### src/rtl/ws2812_frame_ctrl.sv
// WS2812 frame controller: fetches NUM_LEDS GRB pixels and serialises them MSB first,
// then holds the line low for the latch gap. The next pixel is prefetched while the current one is sent.
module ws2812_frame_ctrl #(
  parameter int NUM_LEDS     = 8,
  parameter int BIT_CYCLES   = 62,
  parameter int T0H_CYCLES   = 20,
  parameter int T1H_CYCLES   = 40,
  parameter int LATCH_CYCLES = 2500,
  localparam int AW = (NUM_LEDS > 1) ? $clog2(NUM_LEDS) : 1
) (
  input  logic          clk,
  input  logic          rst,
  input  logic          start,
  output logic          busy,
  output logic          pix_rd,
  output logic [AW-1:0] pix_addr,
  input  logic [23:0]   pix_data,
  output logic          dout,
  output logic          done
);

  localparam int CW = (BIT_CYCLES > 1) ? $clog2(BIT_CYCLES) : 1;
  localparam int LW = (LATCH_CYCLES > 1) ? $clog2(LATCH_CYCLES) : 1;

  localparam logic [CW-1:0] BIT_LAST = CW'(BIT_CYCLES - 1);
  localparam logic [CW-1:0] T0H_C    = CW'(T0H_CYCLES);
  localparam logic [CW-1:0] T1H_C    = CW'(T1H_CYCLES);
  localparam logic [LW-1:0] LAT_LAST = LW'(LATCH_CYCLES - 1);
  localparam logic [AW-1:0] PIX_LAST = AW'(NUM_LEDS - 1);

  if (NUM_LEDS < 1 || NUM_LEDS > 1024 || T0H_CYCLES <= 0 || T1H_CYCLES <= T0H_CYCLES ||
      BIT_CYCLES <= T1H_CYCLES || LATCH_CYCLES < 1) begin : g_param_err
    $error("ws2812_frame_ctrl: illegal parameters (need 0 < T0H < T1H < BIT_CYCLES)");
  end

  typedef enum logic [2:0] {IDLE, FETCH, LOAD, SEND, LATCH} state_t;

  state_t          state_q, state_d;
  logic [CW-1:0]   cnt_q, cnt_d;
  logic [4:0]      bit_q, bit_d;
  logic [AW-1:0]   pix_q, pix_d;
  logic [LW-1:0]   lat_q, lat_d;
  logic [23:0]     sh_q, sh_d;
  logic [23:0]     hold_q, hold_d;
  logic            rd_dly_q, rd_dly_d;
  logic            busy_q, busy_d;
  logic            pix_rd_q, pix_rd_d;
  logic [AW-1:0]   pix_addr_q, pix_addr_d;
  logic            dout_q, dout_d;
  logic            done_q, done_d;

  always_comb begin
    state_d    = state_q;
    cnt_d      = cnt_q;
    bit_d      = bit_q;
    pix_d      = pix_q;
    lat_d      = lat_q;
    sh_d       = sh_q;
    rd_dly_d   = pix_rd_q;
    // read data arrives the cycle after the strobe
    hold_d     = rd_dly_q ? pix_data : hold_q;
    busy_d     = busy_q;
    pix_rd_d   = 1'b0;
    pix_addr_d = pix_addr_q;

    case (state_q)
      IDLE: begin
        busy_d = 1'b0;
        if (start) begin
          state_d    = FETCH;
          busy_d     = 1'b1;
          pix_rd_d   = 1'b1;
          pix_addr_d = '0;
          pix_d      = '0;
        end
      end
      FETCH: state_d = LOAD;
      LOAD: begin
        sh_d    = pix_data;
        state_d = SEND;
        cnt_d   = '0;
        bit_d   = 5'd23;
        pix_d   = '0;
      end
      SEND: begin
        if (cnt_q == BIT_LAST) begin
          cnt_d = '0;
          if (bit_q == 5'd0) begin
            if (pix_q == PIX_LAST) begin
              state_d = LATCH;
              lat_d   = '0;
            end else begin
              sh_d  = hold_q;
              pix_d = pix_q + AW'(1);
              bit_d = 5'd23;
            end
          end else begin
            bit_d = bit_q - 5'd1;
            sh_d  = sh_q << 1;
          end
        end else begin
          cnt_d = cnt_q + CW'(1);
        end
      end
      LATCH: begin
        if (lat_q == LAT_LAST) begin
          state_d = IDLE;
          busy_d  = 1'b0;
        end else begin
          lat_d = lat_q + LW'(1);
        end
      end
      default: state_d = IDLE;
    endcase

    // Outputs are registered, so they are derived from the next-cycle state.
    if (state_d == SEND && bit_d == 5'd23 && cnt_d == '0 && pix_d != PIX_LAST) begin
      pix_rd_d   = 1'b1;
      pix_addr_d = pix_d + AW'(1);
    end
    dout_d = (state_d == SEND) && (cnt_d < (sh_d[23] ? T1H_C : T0H_C));
    done_d = (state_d == LATCH) && (lat_d == LAT_LAST);
  end

  always_ff @(posedge clk or posedge rst) begin
    if (rst) begin
      state_q    <= IDLE;
      cnt_q      <= '0;
      bit_q      <= '0;
      pix_q      <= '0;
      lat_q      <= '0;
      sh_q       <= '0;
      hold_q     <= '0;
      rd_dly_q   <= 1'b0;
      busy_q     <= 1'b0;
      pix_rd_q   <= 1'b0;
      pix_addr_q <= '0;
      dout_q     <= 1'b0;
      done_q     <= 1'b0;
    end else begin
      state_q    <= state_d;
      cnt_q      <= cnt_d;
      bit_q      <= bit_d;
      pix_q      <= pix_d;
      lat_q      <= lat_d;
      sh_q       <= sh_d;
      hold_q     <= hold_d;
      rd_dly_q   <= rd_dly_d;
      busy_q     <= busy_d;
      pix_rd_q   <= pix_rd_d;
      pix_addr_q <= pix_addr_d;
      dout_q     <= dout_d;
      done_q     <= done_d;
    end
  end

  assign busy     = busy_q;
  assign pix_rd   = pix_rd_q;
  assign pix_addr = pix_addr_q;
  assign dout     = dout_q;
  assign done     = done_q;

endmodule

### config.mk
export PLATFORM = asap7
export DESIGN_NAME = ws2812_frame_ctrl
export DESIGN_NICKNAME = d
export VERILOG_FILES = /design/src/rtl/ws2812_frame_ctrl.sv
export SDC_FILE = /design/constraint.sdc
export NUM_CORES = 1
export LEC_CHECK = 0
export ABC_AREA = 1
export BUFFER_PORTS_ARGS = -buffer_cell BUFx2_ASAP7_75t_R
export CAP_MARGIN = 25
export CORE_MARGIN = 1
export CORE_UTILIZATION = 45
export CORNER = BC
export DETAILED_ROUTE_END_ITERATION = 10
export HOLD_SLACK_MARGIN = 5.0
export SYNTH_ARGS = -nofsm -noshare
export SYNTH_HDL_FRONTEND = slang
export SYNTH_SLANG_ARGS = --single-unit
export TNS_END_PERCENT = 5
### constraint.sdc
# times in ps, capacitances in fF
create_clock -name clk -period 290 [get_ports clk]
set_input_delay 29 -clock clk [delete_from_list [all_inputs] [get_ports clk]]
set_output_delay 29 -clock clk [all_outputs]
set_load 2 [all_outputs]
### asap7_excerpts/config.mk
# Some lines of asap7/config.mk
# The design's config.mk overrides what is set with ?=.
export DONT_USE_CELLS          = *x1p*_ASAP7* *xp*_ASAP7*
export DONT_USE_CELLS          += SDF* ICG*
export MIN_ROUTING_LAYER       ?= M2
export MIN_CLK_ROUTING_LAYER   ?= M4
export MAX_ROUTING_LAYER       ?= M7
### asap7_excerpts/tech.lef
# Some lines of asap7/lef/asap7_tech_1x_201209.lef
LAYER M1
  TYPE ROUTING ;
  DIRECTION VERTICAL ;
  PITCH 0.036 ;
  WIDTH 0.018 ;
END M1
LAYER M2
  TYPE ROUTING ;
  DIRECTION HORIZONTAL ;
  WIDTH 0.018 ;
  PITCH 0.045 0.036 ;
END M2
LAYER M3
  TYPE ROUTING ;
  DIRECTION VERTICAL ;
  PITCH 0.036 ;
  WIDTH 0.018 ;
END M3
LAYER M4
  TYPE ROUTING ;
  DIRECTION HORIZONTAL ;
  PITCH 0.048 ;
  WIDTH 0.024 ;
END M4
LAYER M5
  TYPE ROUTING ;
  DIRECTION VERTICAL ;
  PITCH 0.048 ;
  WIDTH 0.024 ;
END M5
LAYER M6
  TYPE ROUTING ;
  DIRECTION HORIZONTAL ;
  PITCH 0.064 ;
  WIDTH 0.032 ;
END M6
LAYER M7
  TYPE ROUTING ;
  DIRECTION VERTICAL ;
  PITCH 0.064 ;
  WIDTH 0.032 ;
  TYPE ROUTING ;
  DIRECTION VERTICAL ;
END M7
# Some lines of asap7/lef/asap7sc7p5t_28_R_1x_220121a.lef
SITE asap7sc7p5t
  CLASS CORE ;
  SIZE 0.054 BY 0.270 ;
END asap7sc7p5t
### asap7_excerpts/setRC.tcl
# Some lines of asap7/setRC.tcl
# kohm/um and fF/um, for estimates until the routed wires are extracted.
set_layer_rc -layer M2 -resistance 4.62311E-02 -capacitance 1.84542E-01
set_layer_rc -layer M3 -resistance 3.63251E-02 -capacitance 1.53955E-01
set_layer_rc -layer M4 -resistance 2.03083E-02 -capacitance 1.89434E-01
set_layer_rc -layer M5 -resistance 1.93005E-02 -capacitance 1.71593E-01
set_layer_rc -layer M6 -resistance 1.18619E-02 -capacitance 1.76146E-01
set_layer_rc -layer M7 -resistance 1.25311E-02 -capacitance 1.47030E-01
set_wire_rc -signal -resistance 3.23151E-02 -capacitance 1.73323E-01
set_wire_rc -clock -resistance 5.13971E-02 -capacitance 1.44549E-01
### asap7_excerpts/cells.lib
/* Parts of the Liberty data used for synthesis and timing (excerpt, values as in the source).
   Cells: for some kinds of gate, the type with the most instances after synthesis (run 1). Some
   cells of the worst setup path after layout (run 1) are included. Some of that path's arcs have
   their delay table, with only the index points near the path's slews and loads. Where several
   tables fit an arc's edges, the slowest sets its delay; tables that set no delay on this path are
   left out. Further tables are examples, with their first few index points only. Units and nominal
   conditions, the same in each file, are given once. Everything else is left out. */
/* asap7/lib/NLDM/asap7sc7p5t_AO_RVT_FF_nldm_211120.lib.gz */
library (asap7sc7p5t_AO_RVT_FF_nldm_211120) {
  delay_model : table_lookup;
  capacitive_load_unit (1,ff);
  leakage_power_unit : "1pW";
  time_unit : "1ps";
  voltage_unit : "1V";
  nom_temperature : 0;
  nom_voltage : 0.77;
  operating_conditions (PVT_0P77V_0C) {
    process : 1;
    temperature : 0;
    voltage : 0.77;
  }
  lu_table_template (delay_template_7x7_x1) {
    variable_1 : input_net_transition;
    variable_2 : total_output_net_capacitance;
  }
  cell (AOI21x1_ASAP7_75t_R) {
    area : 0.11664;
    pin (Y) {
      direction : output;
      function : "(!A1 * !B) + (!A2 * !B)";
      timing () {
        related_pin : "A2";
        timing_sense : negative_unate;
        timing_type : combinational;
        cell_rise (delay_template_7x7_x1) {
          index_1 ("10, 20, 40");
          index_2 ("1.44, 2.88");
          values ( \
            "10.6628, 14.3608", \
            "12.7651, 16.7629", \
            "15.8286, 20.4805" \
          );
        }
      }
    }
    pin (A1) {
      direction : input;
      capacitance : 1.23979;
      rise_capacitance : 1.22328;
      fall_capacitance : 1.23979;
    }
    pin (A2) {
      direction : input;
      capacitance : 1.08977;
      rise_capacitance : 1.08884;
      fall_capacitance : 1.08977;
    }
    pin (B) {
      direction : input;
      capacitance : 1.24162;
      rise_capacitance : 1.24162;
      fall_capacitance : 1.23913;
    }
  }
}
/* asap7/lib/NLDM/asap7sc7p5t_INVBUF_RVT_FF_nldm_220122.lib.gz */
library (asap7sc7p5t_INVBUF_RVT_FF_nldm_211120) {
  cell (INVx1_ASAP7_75t_R) {
    area : 0.04374;
    leakage_power () {
      value : 32.6162;
    }
    pin (Y) {
      direction : output;
      function : "!A";
    }
    pin (A) {
      direction : input;
      capacitance : 0.683716;
      rise_capacitance : 0.683678;
      fall_capacitance : 0.683716;
    }
  }
}
/* asap7/lib/NLDM/asap7sc7p5t_OA_RVT_FF_nldm_211120.lib.gz */
library (asap7sc7p5t_OA_RVT_FF_nldm_211120) {
  lu_table_template (delay_template_7x7_x1) {
    variable_1 : input_net_transition;
    variable_2 : total_output_net_capacitance;
  }
  cell (OAI21x1_ASAP7_75t_R) {
    area : 0.11664;
    pin (Y) {
      direction : output;
      function : "(!A1 * !A2) + (!B)";
      timing () {
        related_pin : "B";
        timing_sense : negative_unate;
        timing_type : combinational;
        when : "(!A1 * A2)";
        cell_rise (delay_template_7x7_x1) {
          index_1 ("5, 10, 20");
          index_2 ("0.72, 1.44");
          values ( \
            "4.5153, 5.54415", \
            "5.77036, 7.0775", \
            "7.50921, 9.28714" \
          );
        }
      }
    }
    pin (A1) {
      direction : input;
      capacitance : 1.23921;
      rise_capacitance : 1.23921;
      fall_capacitance : 1.22492;
    }
    pin (A2) {
      direction : input;
      capacitance : 1.07892;
      rise_capacitance : 1.07761;
      fall_capacitance : 1.07892;
    }
    pin (B) {
      direction : input;
      capacitance : 1.37889;
      rise_capacitance : 1.37827;
      fall_capacitance : 1.37889;
    }
  }
}
/* asap7/lib/NLDM/asap7sc7p5t_SIMPLE_RVT_FF_nldm_211120.lib.gz */
library (asap7sc7p5t_SIMPLE_RVT_FF_nldm_250407) {
  lu_table_template (delay_template_7x7) {
    variable_1 : input_net_transition;
    variable_2 : total_output_net_capacitance;
  }
  power_lut_template (power_template_7x7) {
    variable_1 : input_transition_time;
    variable_2 : total_output_net_capacitance;
  }
  cell (NAND2x1_ASAP7_75t_R) {
    area : 0.08748;
    cell_leakage_power : 73.0228;
    leakage_power () {
      value : 73.0228;
    }
    pin (Y) {
      direction : output;
      function : "(!A) + (!B)";
      timing () {
        related_pin : "A";
        timing_sense : negative_unate;
        timing_type : combinational;
        cell_fall (delay_template_7x7) {
          index_1 ("10, 20");
          index_2 ("0.72, 1.44");
          values ( \
            "6.52672, 8.19198", \
            "7.63134, 9.55224" \
          );
        }
      }
      internal_power () {
        related_pin : "B";
        rise_power (power_template_7x7) {
          index_1 ("5, 10");
          index_2 ("0.72, 1.44");
          values ( \
            "0.258992, 0.283162", \
            "0.236216, 0.257186" \
          );
        }
      }
    }
    pin (A) {
      direction : input;
      capacitance : 1.07898;
      rise_capacitance : 1.07898;
      fall_capacitance : 1.04531;
    }
    pin (B) {
      direction : input;
      capacitance : 1.08055;
      rise_capacitance : 1.07894;
      fall_capacitance : 1.08055;
    }
  }
  cell (NOR2x1_ASAP7_75t_R) {
    area : 0.08748;
    pin (Y) {
      direction : output;
      function : "(!A * !B)";
      timing () {
        related_pin : "A";
        timing_sense : negative_unate;
        timing_type : combinational;
        cell_rise (delay_template_7x7) {
          index_1 ("10, 20");
          index_2 ("1.44, 2.88, 5.76");
          values ( \
            "10.0696, 13.8263, 21.2394", \
            "12.0373, 16.2116, 23.694" \
          );
        }
      }
    }
    pin (A) {
      direction : input;
      capacitance : 1.08944;
      rise_capacitance : 1.05275;
      fall_capacitance : 1.08944;
    }
    pin (B) {
      direction : input;
      capacitance : 1.10419;
      rise_capacitance : 1.10419;
      fall_capacitance : 1.10223;
    }
  }
}
/* asap7/lib/NLDM/asap7sc7p5t_SEQ_RVT_FF_nldm_220123.lib */
library (asap7sc7p5t_SEQ_RVT_FF_nldm_220123) {
  power_lut_template (passive_power_template_7x1) {
    variable_1 : input_transition_time;
  }
  cell (DFFASRHQNx1_ASAP7_75t_R) {
    area : 0.37908;
    leakage_power () {
      value : 190.671;
    }
    pin (QN) {
      direction : output;
      function : "IQN";
    }
    pin (CLK) {
      direction : input;
      capacitance : 0.503152;
      rise_capacitance : 0.503152;
      fall_capacitance : 0.502958;
      internal_power () {
        when : "(!D * !RESETN * !SETN * !QN)";
        rise_power (passive_power_template_7x1) {
          index_1 ("5, 10");
          values ( \
            "0.3345, 0.32966" \
          );
        }
      }
    }
    pin (D) {
      direction : input;
      capacitance : 0.623429;
      rise_capacitance : 0.623429;
      fall_capacitance : 0.620511;
    }
    pin (RESETN) {
      direction : input;
      capacitance : 0.802909;
      rise_capacitance : 0.802909;
      fall_capacitance : 0.800303;
    }
    pin (SETN) {
      direction : input;
      capacitance : 1.16446;
      rise_capacitance : 1.16211;
      fall_capacitance : 1.16446;
    }
    ff (IQN,IQNN) {
      clear : "!SETN";
      clocked_on : "CLK";
      next_state : "!D";
      preset : "!RESETN";
    }
  }
}
; Word-level counts from Yosys, hierarchy flattened
; Index checks and enable logic that the tools add are counted.
[word_totals]
regBits = 85
output_inout_bits = 7
mem_bits_ro = 0
word_cells = 85
ram_bits = 0
latch_bits = 0
mem_count = 0
[classes]
n_div = 0
mux = 35
n_bitwise = 0
n_shift = 0
n_addsub = 5
n_eq_ne = 15
n_reduce_logical = 15
multipliers = 0
order_cmp = 1
[ops]
columns = op, count
row1 = 24-bit 2-to-1 mux, 3
row2 = 12-bit 2-to-1 mux, 4
row3 = 24-bit case mux with 2 select lines, 1
row4 = 3-bit 2-to-1 mux, 12
row5 = 12-bit equality test (second input constant), 2
row6 = 12-bit case mux with 2 select lines, 1
row7 = 5-bit 2-to-1 mux, 3
row8 = 3-bit case mux with 5 select lines, 1
row9 = 12-bit by 1-bit adder with 12-bit output (second input constant), 1
row10 = 6-bit 2-to-1 mux, 2
row11 = 6-bit case mux with 2 select lines, 1
row12 = 5-bit case mux with 2 select lines, 1
row13 = 3-bit by 2-bit equality test with 1-bit output (second input constant), 3
row14 = 3-bit equality test (second input constant), 3
row15 = 3-bit case mux with 3 select lines, 1
row16 = 2-bit nonzero test, 4
row17 = 3-bit by 1-bit adder with 3-bit output (second input constant), 2
row18 = 6-bit by 1-bit adder with 6-bit output (second input constant), 1
row19 = 6-bit equality test (second input constant), 1
row20 = 6-bit zero test, 1
row21 = 6-bit less-than comparator, 1
row22 = 3-bit inequality test (second input constant), 2
row23 = 5-bit equality test (second input constant), 1
row24 = 1-bit logical AND, 5
row25 = 9 further kinds, 14

; Logic depth before layout (Yosys ltp)
; Gate-level depths: netlist (run 1).
[depth]
word_depth = 11
ltp_mapped = 13

; Worst setup path before layout (run 1)
; OpenSTA, ideal clock, no wires.
[synth_timing]
path_type = register to register
start = reg bit_q[0]
end = reg pix_addr_q[0], in the netlist pix_addr[0]
slack_ps = 54.8
period_less_slack_ps = 235.2
t_arrival_ps = 220.0
path_stages_with_launch = 12
required_time_ps = 274.7
cell_sequence = DFFASRHQNx1 -> NAND2x2 -> NOR3x1 -> NAND2x1 -> OAI21x1 -> NAND2x1 -> INVx1 -> NOR2x1 -> NAND2x1 -> NOR2x1 -> NAND3x1 -> OAI21x1
[synth_between]
elab_chain_cells = 10
elab_cells_between_ends = 23
[synth_lines]
columns = element, line
row1 = from (decl), 40  ; logic [4:0] bit_q, bit_d;
row2 = from (signal assigned), 143  ; bit_q <= bit_d;
row3 = "5-bit by 1-bit subtractor with 5-bit output, or another cell as far along", 98  ; bit_d = bit_q - 5'd1;
row4 = 5-bit 2-to-1 mux / 3-bit 2-to-1 mux (equally long branches), 88  ; if (bit_q == 5'd0) begin
row5 = 5-bit 2-to-1 mux / 3-bit 2-to-1 mux (equally long branches), 86  ; if (cnt_q == BIT_LAST) begin
row6 = 5-bit case mux with 2 select lines / 3-bit case mux with 5 select lines (equally long branches), 66  ; case (state_q)
row7 = 5-bit equality test / 3-bit by 2-bit equality test with 1-bit output (equally long branches), 117  ; if (state_d == SEND && bit_d == 5'd23 && cnt_d == '0 && pix_d != PIX_LAST) begin
row8 = 1-bit logical AND (3 in a row), 117
row9 = 2-bit nonzero test (no source line), --
row10 = 2-bit AND reduction (no source line), --
row11 = to (signal assigned), 151  ; pix_addr_q <= pix_addr_d;
row12 = to (decl), 48  ; logic [AW-1:0] pix_addr_q, pix_addr_d;
; Parallel ways exist; a longest one is shown, timed or not.
; A chain may end at the register's enable or synchronous reset.

; Final worst setup path (run 1)
; Ends and elaborated chain as after synthesis.

; Use of the excerpt's cells after synthesis (run 1)
[synth_cells_by_type]
columns = cell, count, total_area_um2
row1 = DFFASRHQNx1, 85, 32.222
row2 = INVx1, 76, 3.324
row3 = NAND2x1, 64, 5.599
row4 = NOR2x1, 41, 3.587
row5 = OAI21x1, 39, 4.549
row6 = AOI21x1, 12, 1.400
row7 = other types (28), 202, 22.789
row8 = all cells, 519, 73.469

; Worst setup path after layout (run 1), arc by arc
; Extracted parasitics: loads include the wires, and delays are computed at the effective capacitance, not at the whole load.
[layout_path_start]
path_type = register to register
launch_clock_arrival_ps = 47.1
[layout_arcs]
columns = cell, pins, edges, wire_delay_in_ps, input_slew_ps, load_fF, cell_delay_ps, t_out_ps
row1 = DFFASRHQNx1, CLK to QN, rise to fall, 0.0, 17.7, 5.70, 59.7, 106.8
row2 = NAND2x2, A to Y, fall to rise, 0.4, 41.4, 5.85, 25.1, 132.3
row3 = NOR2x2, A to Y, rise to fall, 0.4, 29.4, 4.17, 16.6, 149.3
row4 = NAND2x2, B to Y, fall to rise, 0.4, 19.5, 10.34, 22.9, 172.6
row5 = BUFx3, A to Y, rise to rise, 0.6, 40.2, 9.86, 27.2, 200.4
row6 = NAND2x1, B to Y, rise to fall, 1.9, 25.3, 1.27, 9.9, 212.1
row7 = AOI21x1, A2 to Y, fall to rise, 0.2, 12.8, 1.55, 11.5, 223.8
row8 = NOR2x1, B to Y, rise to fall, 0.2, 19.0, 2.06, 12.9, 236.9
row9 = NOR2x1, A to Y, fall to rise, 0.2, 17.0, 2.02, 13.0, 250.0
row10 = NAND2x1, A to Y, rise to fall, 0.2, 17.5, 1.16, 8.5, 258.7
row11 = NOR2x1, A to Y, fall to rise, 0.1, 10.1, 4.56, 17.9, 276.7
row12 = NAND3x1, A to Y, rise to fall, 0.5, 31.8, 1.78, 12.3, 289.5
row13 = OAI21x1, B to Y, fall to rise, 0.2, 17.8, 0.67, 7.0, 296.8
[layout_path_end]
t_arrival_ps = 296.8
required_time_ps = 324.1
slack_ps = 27.3

==> results of run 1 <==
## layout make-up
type                       instances  area (µm²)  area share, %
clock buffer                      12       1.400          1.609
clock inverter                     1     0.08748         0.1006
inverter                          86       3.995          4.593
multi-input combinational        328       35.69          41.04
sequential                        85       32.22          37.05
tap                               94       2.741          3.152
tie                               85       3.718          4.275
timing repair buffer              93       7.115          8.181
## report_power, final
part	internal (mW)	switching [mW]
Combinational	0.0329	0.0376
Sequential	0.334	0.00812
Clock	0.119	0.143
## cell usage in the layout (no fill, tap or decap), types with 15 or more instances in the layout
| master | n |
|---|---|
| AO21x1 | 23 |
| AND3x1 | 16 |
| DFFASRHQNx1 | 85 |
| NOR2x1 | 41 |
| TIEHIx1 | 85 |
| OA21x2 | 34 |
| INVx1 | 75 |
| AO221x1 | 22 |
| NAND2x1 | 64 |
| OA211x2 | 15 |
| OAI21x1 | 39 |
| BUFx2 | 83 |
## worst min-delay path, cell delays in order
cell	delay, ps
BUFx2	10
BUFx2	13
OA21x2	16
## what timing repair did
item | 4_1_cts | 5_1_grt
setup buffers | 0 | 0
resized for setup | 0 | 0
hold buffers | 37 | 12
hold endpoints to repair | 72 | 13
## registers in the layout (all words and copies together) (netlist names), 3 cells and up
signal    cells
bit_q         5
state_q       3
hold_q       24
sh_q         24
lat_q        12
pix_q         3
pix_addr      3
cnt_q         6
## metal layers
metal  vias up  global-route usage [%]
M7           -                       0
M6           0                       0
M5           0                   2.421
M4          34                   1.477
M3         219                   17.09
M2        2835                   19.09
M1        1950                       -
## stage by stage
step	std cells	setup WS, ps	util, %	area, µm²
2_1_floorplan	603	54.78	-	77.14
3_3_place_gp	722	35.12	50.65	81.91
3_5_place_dp	722	31.42	50.65	81.91
4_1_cts	772	28.69	53.24	86.09
5_1_grt	784	17.53	53.78	86.97
6_report	784	27.29	53.78	86.97
## worst paths after layout
path / startpoint / end / slack (ps) / cells after the start
max in group asynchronous: rst / pix_rd / 191 / 4
min in group asynchronous: rst / hold_q[19] / 9 / 3
worst max-delay path: bit_q[0] / pix_addr[0] / 27 / 12
worst min register to register: pix_rd / rd_dly_q / 33 / 1
worst min-delay path: pix_data[18] / hold_q[18] / 8 / 3
worst max register to register: bit_q[0] / pix_addr[0] / 27 / 12
## cell families after synthesis
kind of cell,count (synthesis)
other cells,1
buf+inv,105
xor+xnor,8
simple gates,172
flops,85
compound gates,148
==> parameters.txt, run 1 <==
Parameter                              Value

Outcome
  Run status ... finished, final reports clean

Setup path
  Worst Setup Start Kind ... register
  Cell class contributing the biggest share of worst-path delay ... simple AND/OR/NAND/NOR gates
  CP Class ... reg2reg
  Critical Path Max Stage Delay ... 60 ps
  Endpoint kind of the worst setup timing path ... register
  Number of buffers and inverters on the critical path ... 1
  Endpoint arrival time on the critical path ... 297 ps
  Slowest library cell on the worst path ... DFFASRHQNx1
  Crit path cell chain ... NAND2x2, NOR2x2, NAND2x2, BUFx3, NAND2x1, AOI21x1, NOR2x1, NOR2x1, NAND2x1, NOR2x1, NAND3x1, OAI21x1
  Most prevalent standard cell on the critical path ... NOR2x1
  Data required time at the worst endpoint ... 324 ps
  Worst Path Max Fanout ... 9

Pwr
  Total power of the final layout ... 0.6753 mW
  Worst vdd ir ... 0.003270 V
  Static power due to leakage ... 44.91 nW
  Pwr per Cell Area ... 7765 nW/µm²

CTS
  Clock transition at the register clock pins on the worst setup and hold paths after CTS ... 18 ps
  Count of H-tree levels built during CTS ... 3
  Root buffer selected by CTS ... BUFx4
  Num CTS Buffers ... 9
  CTS tree ... built
  Maximum buffer depth of the clock tree ... 2
  Clk sinks ... 85
  Clock network latency to the later pin of the worst-skew pair ... 48 ps

Place
  Buffers added on ports ... 33
  Placed wire-length estimate after detailed placement ... 1008 µm
  Last weighted congestion value of the routability-driven placer ... 0.5626

Route
  Highest Signal Layer ... M5
  Average wire length per cell after detail routing ... 1.784 µm
  Total length of routed M4 wires ... 93 µm
  DRC Markers ... 0
  Initial DRC Count ... 123
  WL M2 ... 558 µm
  Detail Route M3 WL ... 714 µm
  Via count of the routed design ... 5038
  Per-cell via count in the routed design ... 6.426
  Final ANT Viol Nets ... 0
  Wire length reported by the detailed router ... 1399 µm
  First-pass DRT Iterations ... 4

Synth
  Mapped Area ... 73.47 µm²
  Unique cell type count in the Yosys netlist ... 34
  Share of synthesized flip-flops with an asynchronous set or reset ... 100.0%
  Post-synthesis area per instance ... 0.1416 µm²
  Cells after synthesis ... 519
  Register area share after synthesis ... 43.86%
  Leading post-synthesis cells by instance count ... 85 x DFFASRHQNx1, 76 x INVx1, 64 x NAND2x1
  Share of the synthesized area in the top cell type ... 43.86%
  Combinational family with the most area after synthesis ... simple AND/OR/NAND/NOR gates
  Area contributors post-synth ... DFFASRHQNx1 44%, NAND2x1 7.6%, OAI21x1 6.2%
  Post-synthesis register bit count ... 85
  Cell with the most instances after synthesis ... DFFASRHQNx1
  Area fraction in and, or, nand and nor cells after synthesis ... 24.03%
  Fraction of the mapped netlist area in compound gates ... 22.80%
  Arithmetic-cell share of the synthesized area counting full adders, half adders and majority gates ... 0%
  Biggest area consumer among synthesized cells ... DFFASRHQNx1
  Top flip-flop cell by instance count after synthesis ... DFFASRHQNx1
  Synth warn ... 1
  Xor and xnor area share after synthesis ... 1.746%

Timing
  Maximum achievable frequency ... 3806 MHz
  Part of the cycle the worst path needs ... 90.59%
  Unrepaired setup endpoints after global routing ... false
  Minimum hold slack ... 7.726 ps
  Final setup violating endpoints ... 0
  Pin slew with the least headroom to its limit ... 132.3 ps
  Headroom to the max-slew limit ... 58.67%
  Number of pins with negative max-slew slack in the final report ... 0
  Final Critical Period ... 262.7 ps
  Total Neg Setup Slack ... 0 ps
  Hold Vio Cnt, Final ... 0
  Clock tree skew after final layout ... 3.021 ps

Global route
  First-pass GRT wire length ... 2254 µm
  Global route total overflow ... 0
  GR Util All Layers ... 8.220%
  Maximum number of pins on one net before global-route repair ... 60
  Via count of the first global-routing pass ... 4682

Finish
  Final antenna diode count ... 0
  Synth-to-Final Area Change ... 18.38%
  Share of layout cells above drive strength 1 ... 30.14%
  Layout filler cell count ... 861
  # nets final ... 715

Floorplan
  Initial core utilization ... 45.43%
  Die Height ... 14.78 µm
  Core Footprint ... 161.7 µm²
  Number of rows created at floorplan ... 47
  Number of placed I/O pins ... 34
  Die Span X ... 14.78 µm
  DIE AREA ... 218.4 µm²

Flow run
  Max-Cap Viols ... 0

Hold path
  Hold/Removal Path Class ... in2reg
No activity file was read; power rests on OpenSTA's default activity.
==> inputs of run 2 (changes only) <==
--- a/config.mk
+++ b/config.mk
@@ -6,7 +6,7 @@
 export NUM_CORES = 1
 export LEC_CHECK = 0
 export ABC_AREA = 1
-export BUFFER_PORTS_ARGS = -buffer_cell BUFx2_ASAP7_75t_R
+export BUFFER_PORTS_ARGS = -buffer_cell BUFx3_ASAP7_75t_R
 export CAP_MARGIN = 25
 export CORE_MARGIN = 1
 export CORE_UTILIZATION = 45
@@ -16,4 +16,4 @@
 export SYNTH_ARGS = -nofsm -noshare
 export SYNTH_HDL_FRONTEND = slang
 export SYNTH_SLANG_ARGS = --single-unit
-export TNS_END_PERCENT = 5
+export TNS_END_PERCENT = 10
==> run 2 against run 1 <==
Against the previous run:
- non-clock buffer count increased by 1
- sequential cell count stayed put
- fmax grew 1.2%
- wire length increased by 6.7%
- first-iteration DRC count increased by 20%
- clock power grew 4%
- critical path type unchanged
- critical endpoint unchanged
- largest cell class unchanged
==> parameters.txt, run 2 (synthesis gave the netlist of run 1 again) <==
Parameter                              Value

Setup path
  Critical Path Max Stage Delay ... 60 ps
  Endpoint kind of the worst setup timing path ... register
  Number of cells on the worst reg-to-reg path ... 12
  Crit Reg-Reg Startpoint ... bit_q[0]
  Reg2Reg Capture Point ... pix_addr[0]
  Crit path cell chain ... NAND2x2, NOR2x2, NAND2x2, BUFx3, NAND2x1, AOI21x1, NOR2x1, NOR2x1, NAND2x1, NOR2x1, NAND3x1, OAI21x1
  Number of buffers and inverters on the critical path ... 1
  Worst Path Max Fanout ... 9
  Endpoint arrival time on the critical path ... 294 ps
  Reg2reg setup slack ... 30 ps
  Worst Setup Start Kind ... register
  Slowest library cell on the worst path ... DFFASRHQNx1
  Most prevalent standard cell on the critical path ... NOR2x1
  Data required time at the worst endpoint ... 325 ps
  CP Class ... reg2reg
  Cell class contributing the biggest share of worst-path delay ... simple AND/OR/NAND/NOR gates

Flow run
  Max-Cap Viols ... 0

Floorplan
  DIE AREA ... 218.4 µm²
  Initial core utilization ... 45.43%
  Die Span X ... 14.78 µm
  Number of placed I/O pins ... 34
  Die Height ... 14.78 µm
  Number of rows created at floorplan ... 47
  Core Footprint ... 161.7 µm²

Pwr
  Worst vdd ir ... 0.002380 V
  Pwr per Cell Area ... 7861 nW/µm²
  Reg power frac ... 49.5%
  Internal Power ... 0.4813 mW
  Power share of the combinational group ... 10.8%
  Clock share of power ... 39.7%
  Net load switching power ... 0.2079 mW
  Total power of the final layout ... 0.6892 mW
  Net switching share of the total power ... 30.16%
  Static power due to leakage ... 45.82 nW

CTS
  Count of H-tree levels built during CTS ... 3
  CTS tree ... built
  Clk sinks ... 85
  Num CTS Buffers ... 9
  Clock network latency to the later pin of the worst-skew pair ... 50 ps
  Root buffer selected by CTS ... BUFx4
  Clock transition at the register clock pins on the worst setup and hold paths after CTS ... 19 ps
  Post-CTS Setup Repair Bufs ... 0
  Maximum buffer depth of the clock tree ... 2

Route
  Per-cell via count in the routed design ... 6.684
  DRC Markers ... 0
  First-pass DRT Iterations ... 3
  Via count of the routed design ... 5267
  Average wire length per cell after detail routing ... 1.895 µm
  Wire length reported by the detailed router ... 1493 µm
  Initial DRC Count ... 148
  Final ANT Viol Nets ... 0

Finish
  Top library cells by usage in the layout, fill and taps aside ... 85 x DFFASRHQNx1, 85 x TIEHIx1, 75 x INVx1
  Final antenna diode count ... 0
  Share of layout cells above drive strength 1 ... 30.55%
  Registers with the highest flip-flop counts ... hold_q (24), sh_q (24), lat_q (12)
  # nets final ... 716
  Synth-to-Final Area Change ... 19.33%
  Layout filler cell count ... 872

Outcome
  Run status ... finished, final reports clean

Timing
  Clock tree skew after final layout ... 3.748 ps
  Total Neg Setup Slack ... 0 ps
  Hold Vio Cnt, Final ... 0
  Minimum hold slack ... 6.294 ps
  Part of the cycle the worst path needs ... 89.56%
  Number of pins with negative max-slew slack in the final report ... 0
  Headroom to the max-slew limit ... 66.40%
  Maximum achievable frequency ... 3850 MHz
  Unrepaired setup endpoints after global routing ... false
  Final Critical Period ... 259.7 ps
  Final setup violating endpoints ... 0
  Pin slew with the least headroom to its limit ... 107.5 ps

Place
  Placed wire-length estimate after detailed placement ... 1041 µm
  Last weighted congestion value of the routability-driven placer ... 0.5667
  Buffers added on ports ... 33

Global route
  Global route total overflow ... 0
  Via count of the first global-routing pass ... 5009
  Maximum number of pins on one net before global-route repair ... 58
  First-pass GRT wire length ... 2445 µm
  GR Util All Layers ... 8.863%

Hold path
  Hold/Removal Path Class ... in2async
run 2: changes by cell type in the layout (fill, tap and decap cells not counted):
cell   change
BUFx2     -32
INVx3      +3
INVx5      +1
BUFx3     +33
BUFx8      -1
run 2: power by group through the flow:
stage               registers [mW]  clock network (mW)  logic, mW
detailed placement           0.351                   0     0.0590
global route                 0.342               0.288     0.0793
floorplan                    0.352                   0     0.0407
CTS                          0.341               0.278     0.0736
global placement             0.351                   0     0.0584
finish                       0.341               0.273     0.0747
run 2: worst min-delay path, stage by stage:
cell and delay [ps]:
BUFx2 11, BUFx3 12, INVx2 33
run 2: worst max path at each step:
| stage | cells after the start | slack, ps | endpoint | from |
|---|---|---|---|---|
| CTS | 12 | 31 | pix_addr[0] | bit_q[0] |
| global route | 13 | 19 | pix_addr[0] | bit_q[0] |
| finish | 12 | 30 | pix_addr[0] | bit_q[0] |
| floorplan | 11 | 55 | pix_addr[0] | bit_q[0] |
| global placement | 12 | 36 | pix_rd | bit_q[0] |
| detailed placement | 13 | 33 | pix_addr[0] | bit_q[1] |
run 2: repair_timing:
item | in CTS | in global routing
hold buffers | 48 | 2
endpoints found under the hold margin | 76 | 2
resized for setup | 0 | 0
run 2: stage by stage:
stage	std cells	util, %	setup WS [ps]	cell area, µm²
3_5_place_dp	722	50.95	33.29	82.39
3_3_place_gp	722	50.95	36.25	82.39
6_report	788	54.21	30.29	87.67
5_1_grt	788	54.21	19.12	87.67
4_1_cts	786	54.12	30.85	87.52
2_1_floorplan	603	-	54.78	77.14
run 2: area by class of cell:
cell class                 instances  area, µm²  area share, %
clock buffer                      11      1.225          1.397
clock inverter                     5     0.4082         0.4657
inverter                          86      3.995          4.557
multi-input combinational        328      35.69          40.71
sequential                        85      32.22          36.75
tap                               94      2.741          3.127
tie                               85      3.718          4.241
timing repair buffer              94      7.669          8.748
run 2: routing by layer:
metal  global-route usage (%)  routed length (µm)  up-vias
M1                          -                   -     1955
M2                      20.08                 564     3001
M3                      19.04                 777      278
M4                      1.624                 119       33
M5                      2.287                  32        0
M6                          0                   0        0
M7                          0                   0        -
==> inputs of run 3 (changes only) <==
--- a/config.mk
+++ b/config.mk
@@ -13,6 +13,7 @@
 export CORNER = BC
 export DETAILED_ROUTE_END_ITERATION = 10
 export HOLD_SLACK_MARGIN = 5.0
+export SETUP_SLACK_MARGIN = 15.0
 export SYNTH_ARGS = -nofsm -noshare
 export SYNTH_HDL_FRONTEND = slang
 export SYNTH_SLANG_ARGS = --single-unit
==> constraint.sdc (replaced) <==
# times in ps, capacitances in fF
create_clock -name clk -period 250 [get_ports clk]
set_input_delay 25 -clock clk [delete_from_list [all_inputs] [get_ports clk]]
set_output_delay 25 -clock clk [all_outputs]
set_load 2 [all_outputs]
==> run 3 against run 2 <==
Against the previous run:
- first-iteration DRC count decreased by 22%
- die area did not move
- via count increased by 1.5%
- critical path depth fell by 2
- fmax up 13%
- register-to-register slack lost 11 ps
- count of clock-buffer cells in the layout rose by 1
- non-clock buffer count rose by 44
- final cell count grew 5.6%
- sequential cell count stayed put
- cell area grew 5.0%
- clock skew decreased by 0.16 ps
- critical path type unchanged
==> parameters.txt, run 3 (synthesis gave the netlist of run 1 again) <==
Parameter                              Value

Outcome
  Run status ... finished, final reports clean

Global route
  GR Util All Layers ... 8.789%
  Global route total overflow ... 0
  M2 routing resource usage after global routing ... 20.35%
  First-pass GRT wire length ... 2414 µm
  Grt M3 use ... 18.36%
  M4 Track Usage GR ... 1.440%
  Via count of the first global-routing pass ... 4941
  Maximum number of pins on one net before global-route repair ... 49
  Most heavily used metal layer in global routing ... M2

Place
  Placed insts ... 732
  Buffers added on ports ... 33
  Last weighted congestion value of the routability-driven placer ... 0.5660
  Placed wire-length estimate after detailed placement ... 1028 µm

CTS
  Clock network latency to the later pin of the worst-skew pair ... 49 ps
  Count of H-tree levels built during CTS ... 3
  Clk sinks ... 85
  Root buffer selected by CTS ... BUFx4
  Maximum buffer depth of the clock tree ... 2
  Num CTS Buffers ... 9
  Clock transition at the register clock pins on the worst setup and hold paths after CTS ... 20 ps
  CTS tree ... built

Floorplan
  Initial core utilization ... 45.43%
  DIE AREA ... 218.4 µm²
  Number of placed I/O pins ... 34
  Number of rows created at floorplan ... 47
  Die Height ... 14.78 µm
  Core Footprint ... 161.7 µm²
  Die Span X ... 14.78 µm

Timing
  Part of the cycle the worst path needs ... 92.20%
  Total Neg Setup Slack ... 0 ps
  Unrepaired setup endpoints after global routing ... true
  Final setup violating endpoints ... 0
  Maximum achievable frequency ... 4338 MHz
  Final Critical Period ... 230.5 ps
  Clock tree skew after final layout ... 3.584 ps
  Headroom to the max-slew limit ... 60.09%
  Number of pins with negative max-slew slack in the final report ... 0
  Pin slew with the least headroom to its limit ... 127.7 ps
  Hold Vio Cnt, Final ... 0

Route
  Via count of the routed design ... 5347
  Final ANT Viol Nets ... 0
  Per-cell via count in the routed design ... 6.427
  Initial DRC Count ... 116
  DRC Markers ... 0
  Wire length reported by the detailed router ... 1511 µm
  Average wire length per cell after detail routing ... 1.816 µm
  First-pass DRT Iterations ... 4

Flow run
  Max-Cap Viols ... 0

Finish
  Top library cells by usage in the layout, fill and taps aside ... 85 x DFFASRHQNx1, 85 x TIEHIx1, 83 x BUFx3
  # nets final ... 760
  Share of layout cells above drive strength 1 ... 35.23%
  Synth-to-Final Area Change ... 25.32%
  Final antenna diode count ... 0
  Registers with the highest flip-flop counts ... hold_q (24), sh_q (24), lat_q (12)
  Final core utilization ... 56.93%
  Number of non-filler instances in the completed layout ... 832

Pwr
  Power share of the combinational group ... 10.5%
  Pwr per Cell Area ... 9003 nW/µm²
  Reg power frac ... 47.7%
  Clock share of power ... 41.8%
  Internal Power ... 0.5879 mW
  Total power of the final layout ... 0.8290 mW
  Net switching share of the total power ... 29.08%
  Worst vdd ir ... 0.003127 V
  Net load switching power ... 0.2410 mW
  Static power due to leakage ... 52.31 nW

Setup path
  Critical Path End ... pix_addr[2]
  Crit path cell chain ... NOR2x1, AND2x2, NAND2x1, XOR2x2, AOI21x1, NAND2x1, NOR2x1, NAND2x1, OAI21x1, OAI21x1
  Reg2reg setup slack ... 20 ps
  Reg2Reg Capture Point ... pix_addr[2]
  Cell class contributing the biggest share of worst-path delay ... simple AND/OR/NAND/NOR gates
  Endpoint kind of the worst setup timing path ... register
  Most prevalent standard cell on the critical path ... NAND2x1
  Number of cells on the worst reg-to-reg path ... 10
  Crit Reg-Reg Startpoint ... cnt_q[0]
  Critical Path Max Stage Delay ... 57 ps
  Worst Setup Start Kind ... register
  Data required time at the worst endpoint ... 285 ps
  Number of buffers and inverters on the critical path ... 0
  Origin of the worst setup path ... cnt_q[0]
  Cell depth of the worst setup path ... 10
  Slowest library cell on the worst path ... DFFASRHQNx1
  Endpoint arrival time on the critical path ... 265 ps
  CP Class ... reg2reg
  Worst Path Max Fanout ... 5

Hold path
  Hold/Removal Path Class ... in2reg
  Worst hold start ... start
[run 3: worst register-to-register path: cells and delay by family, from the launching register on]
family          cells  stage delay, ps
simple gates        6              91
flops               1              57
compound gates      3              44
xor+xnor            1              25
[run 3: through the flow]
step | cell area (µm²) | hold slack, ps | setup slack, ps
detailed placement | 83.40 | 33.70 | 11.76
finish | 92.07 | 9.171 | 19.50
floorplan | 77.27 | 29.43 | 14.81
global placement | 83.40 | 33.17 | 12.71
CTS | 89.94 | 6.888 | 14.81
global route | 92.07 | 7.938 | 11.22
[run 3: power by group through the flow]
stage	registers, mW	clock network (mW)	logic (mW)
finish	0.396	0.346	0.0867
global route	0.396	0.367	0.0917
CTS	0.396	0.351	0.0862
detailed placement	0.407	0	0.0684
global placement	0.407	0	0.0681
floorplan	0.408	0	0.0472
[run 3: cell type report]
cell class,instances,area [µm²]
inverters,86,4.024
clock inverters,4,0.3499
multi-input cells,328,35.88
repair buffers,138,11.63
tie cells,85,3.718
fillers,883,69.65
clock buffers,12,1.502
flip-flops and latches,85,32.22
well taps,94,2.741
[run 3: timing repair]
| item | in CTS | in global routing |
|---|---|---|
| setup buffers | 12 | 22 |
| hold buffers | 50 | 0 |
| pin swaps | 5 | 18 |
| endpoints found under the setup margin | 22 | 29 |
| resized for setup | 0 | 4 |
| hold endpoints to repair | 75 | 0 |
[run 3: worst min path at each step]
stage	to	slack, ps	cells after the start
after floorplan	hold_q[1]	29	1
after global placement	rd_dly_q	33	1
after detailed placement	rd_dly_q	34	1
after CTS	pix_addr[0]	7	4
after global routing	sh_q[4]	8	4
final	pix_addr[0]	9	4
[run 3: layer usage]
| layer | up-vias | wire length, µm |
|---|---|---|
| M7 | - | 0 |
| M3 | 283 | 780 |
| M6 | 0 | 0 |
| M2 | 2991 | 582 |
| M1 | 2042 | - |
| M5 | 0 | 37 |
| M4 | 31 | 111 |
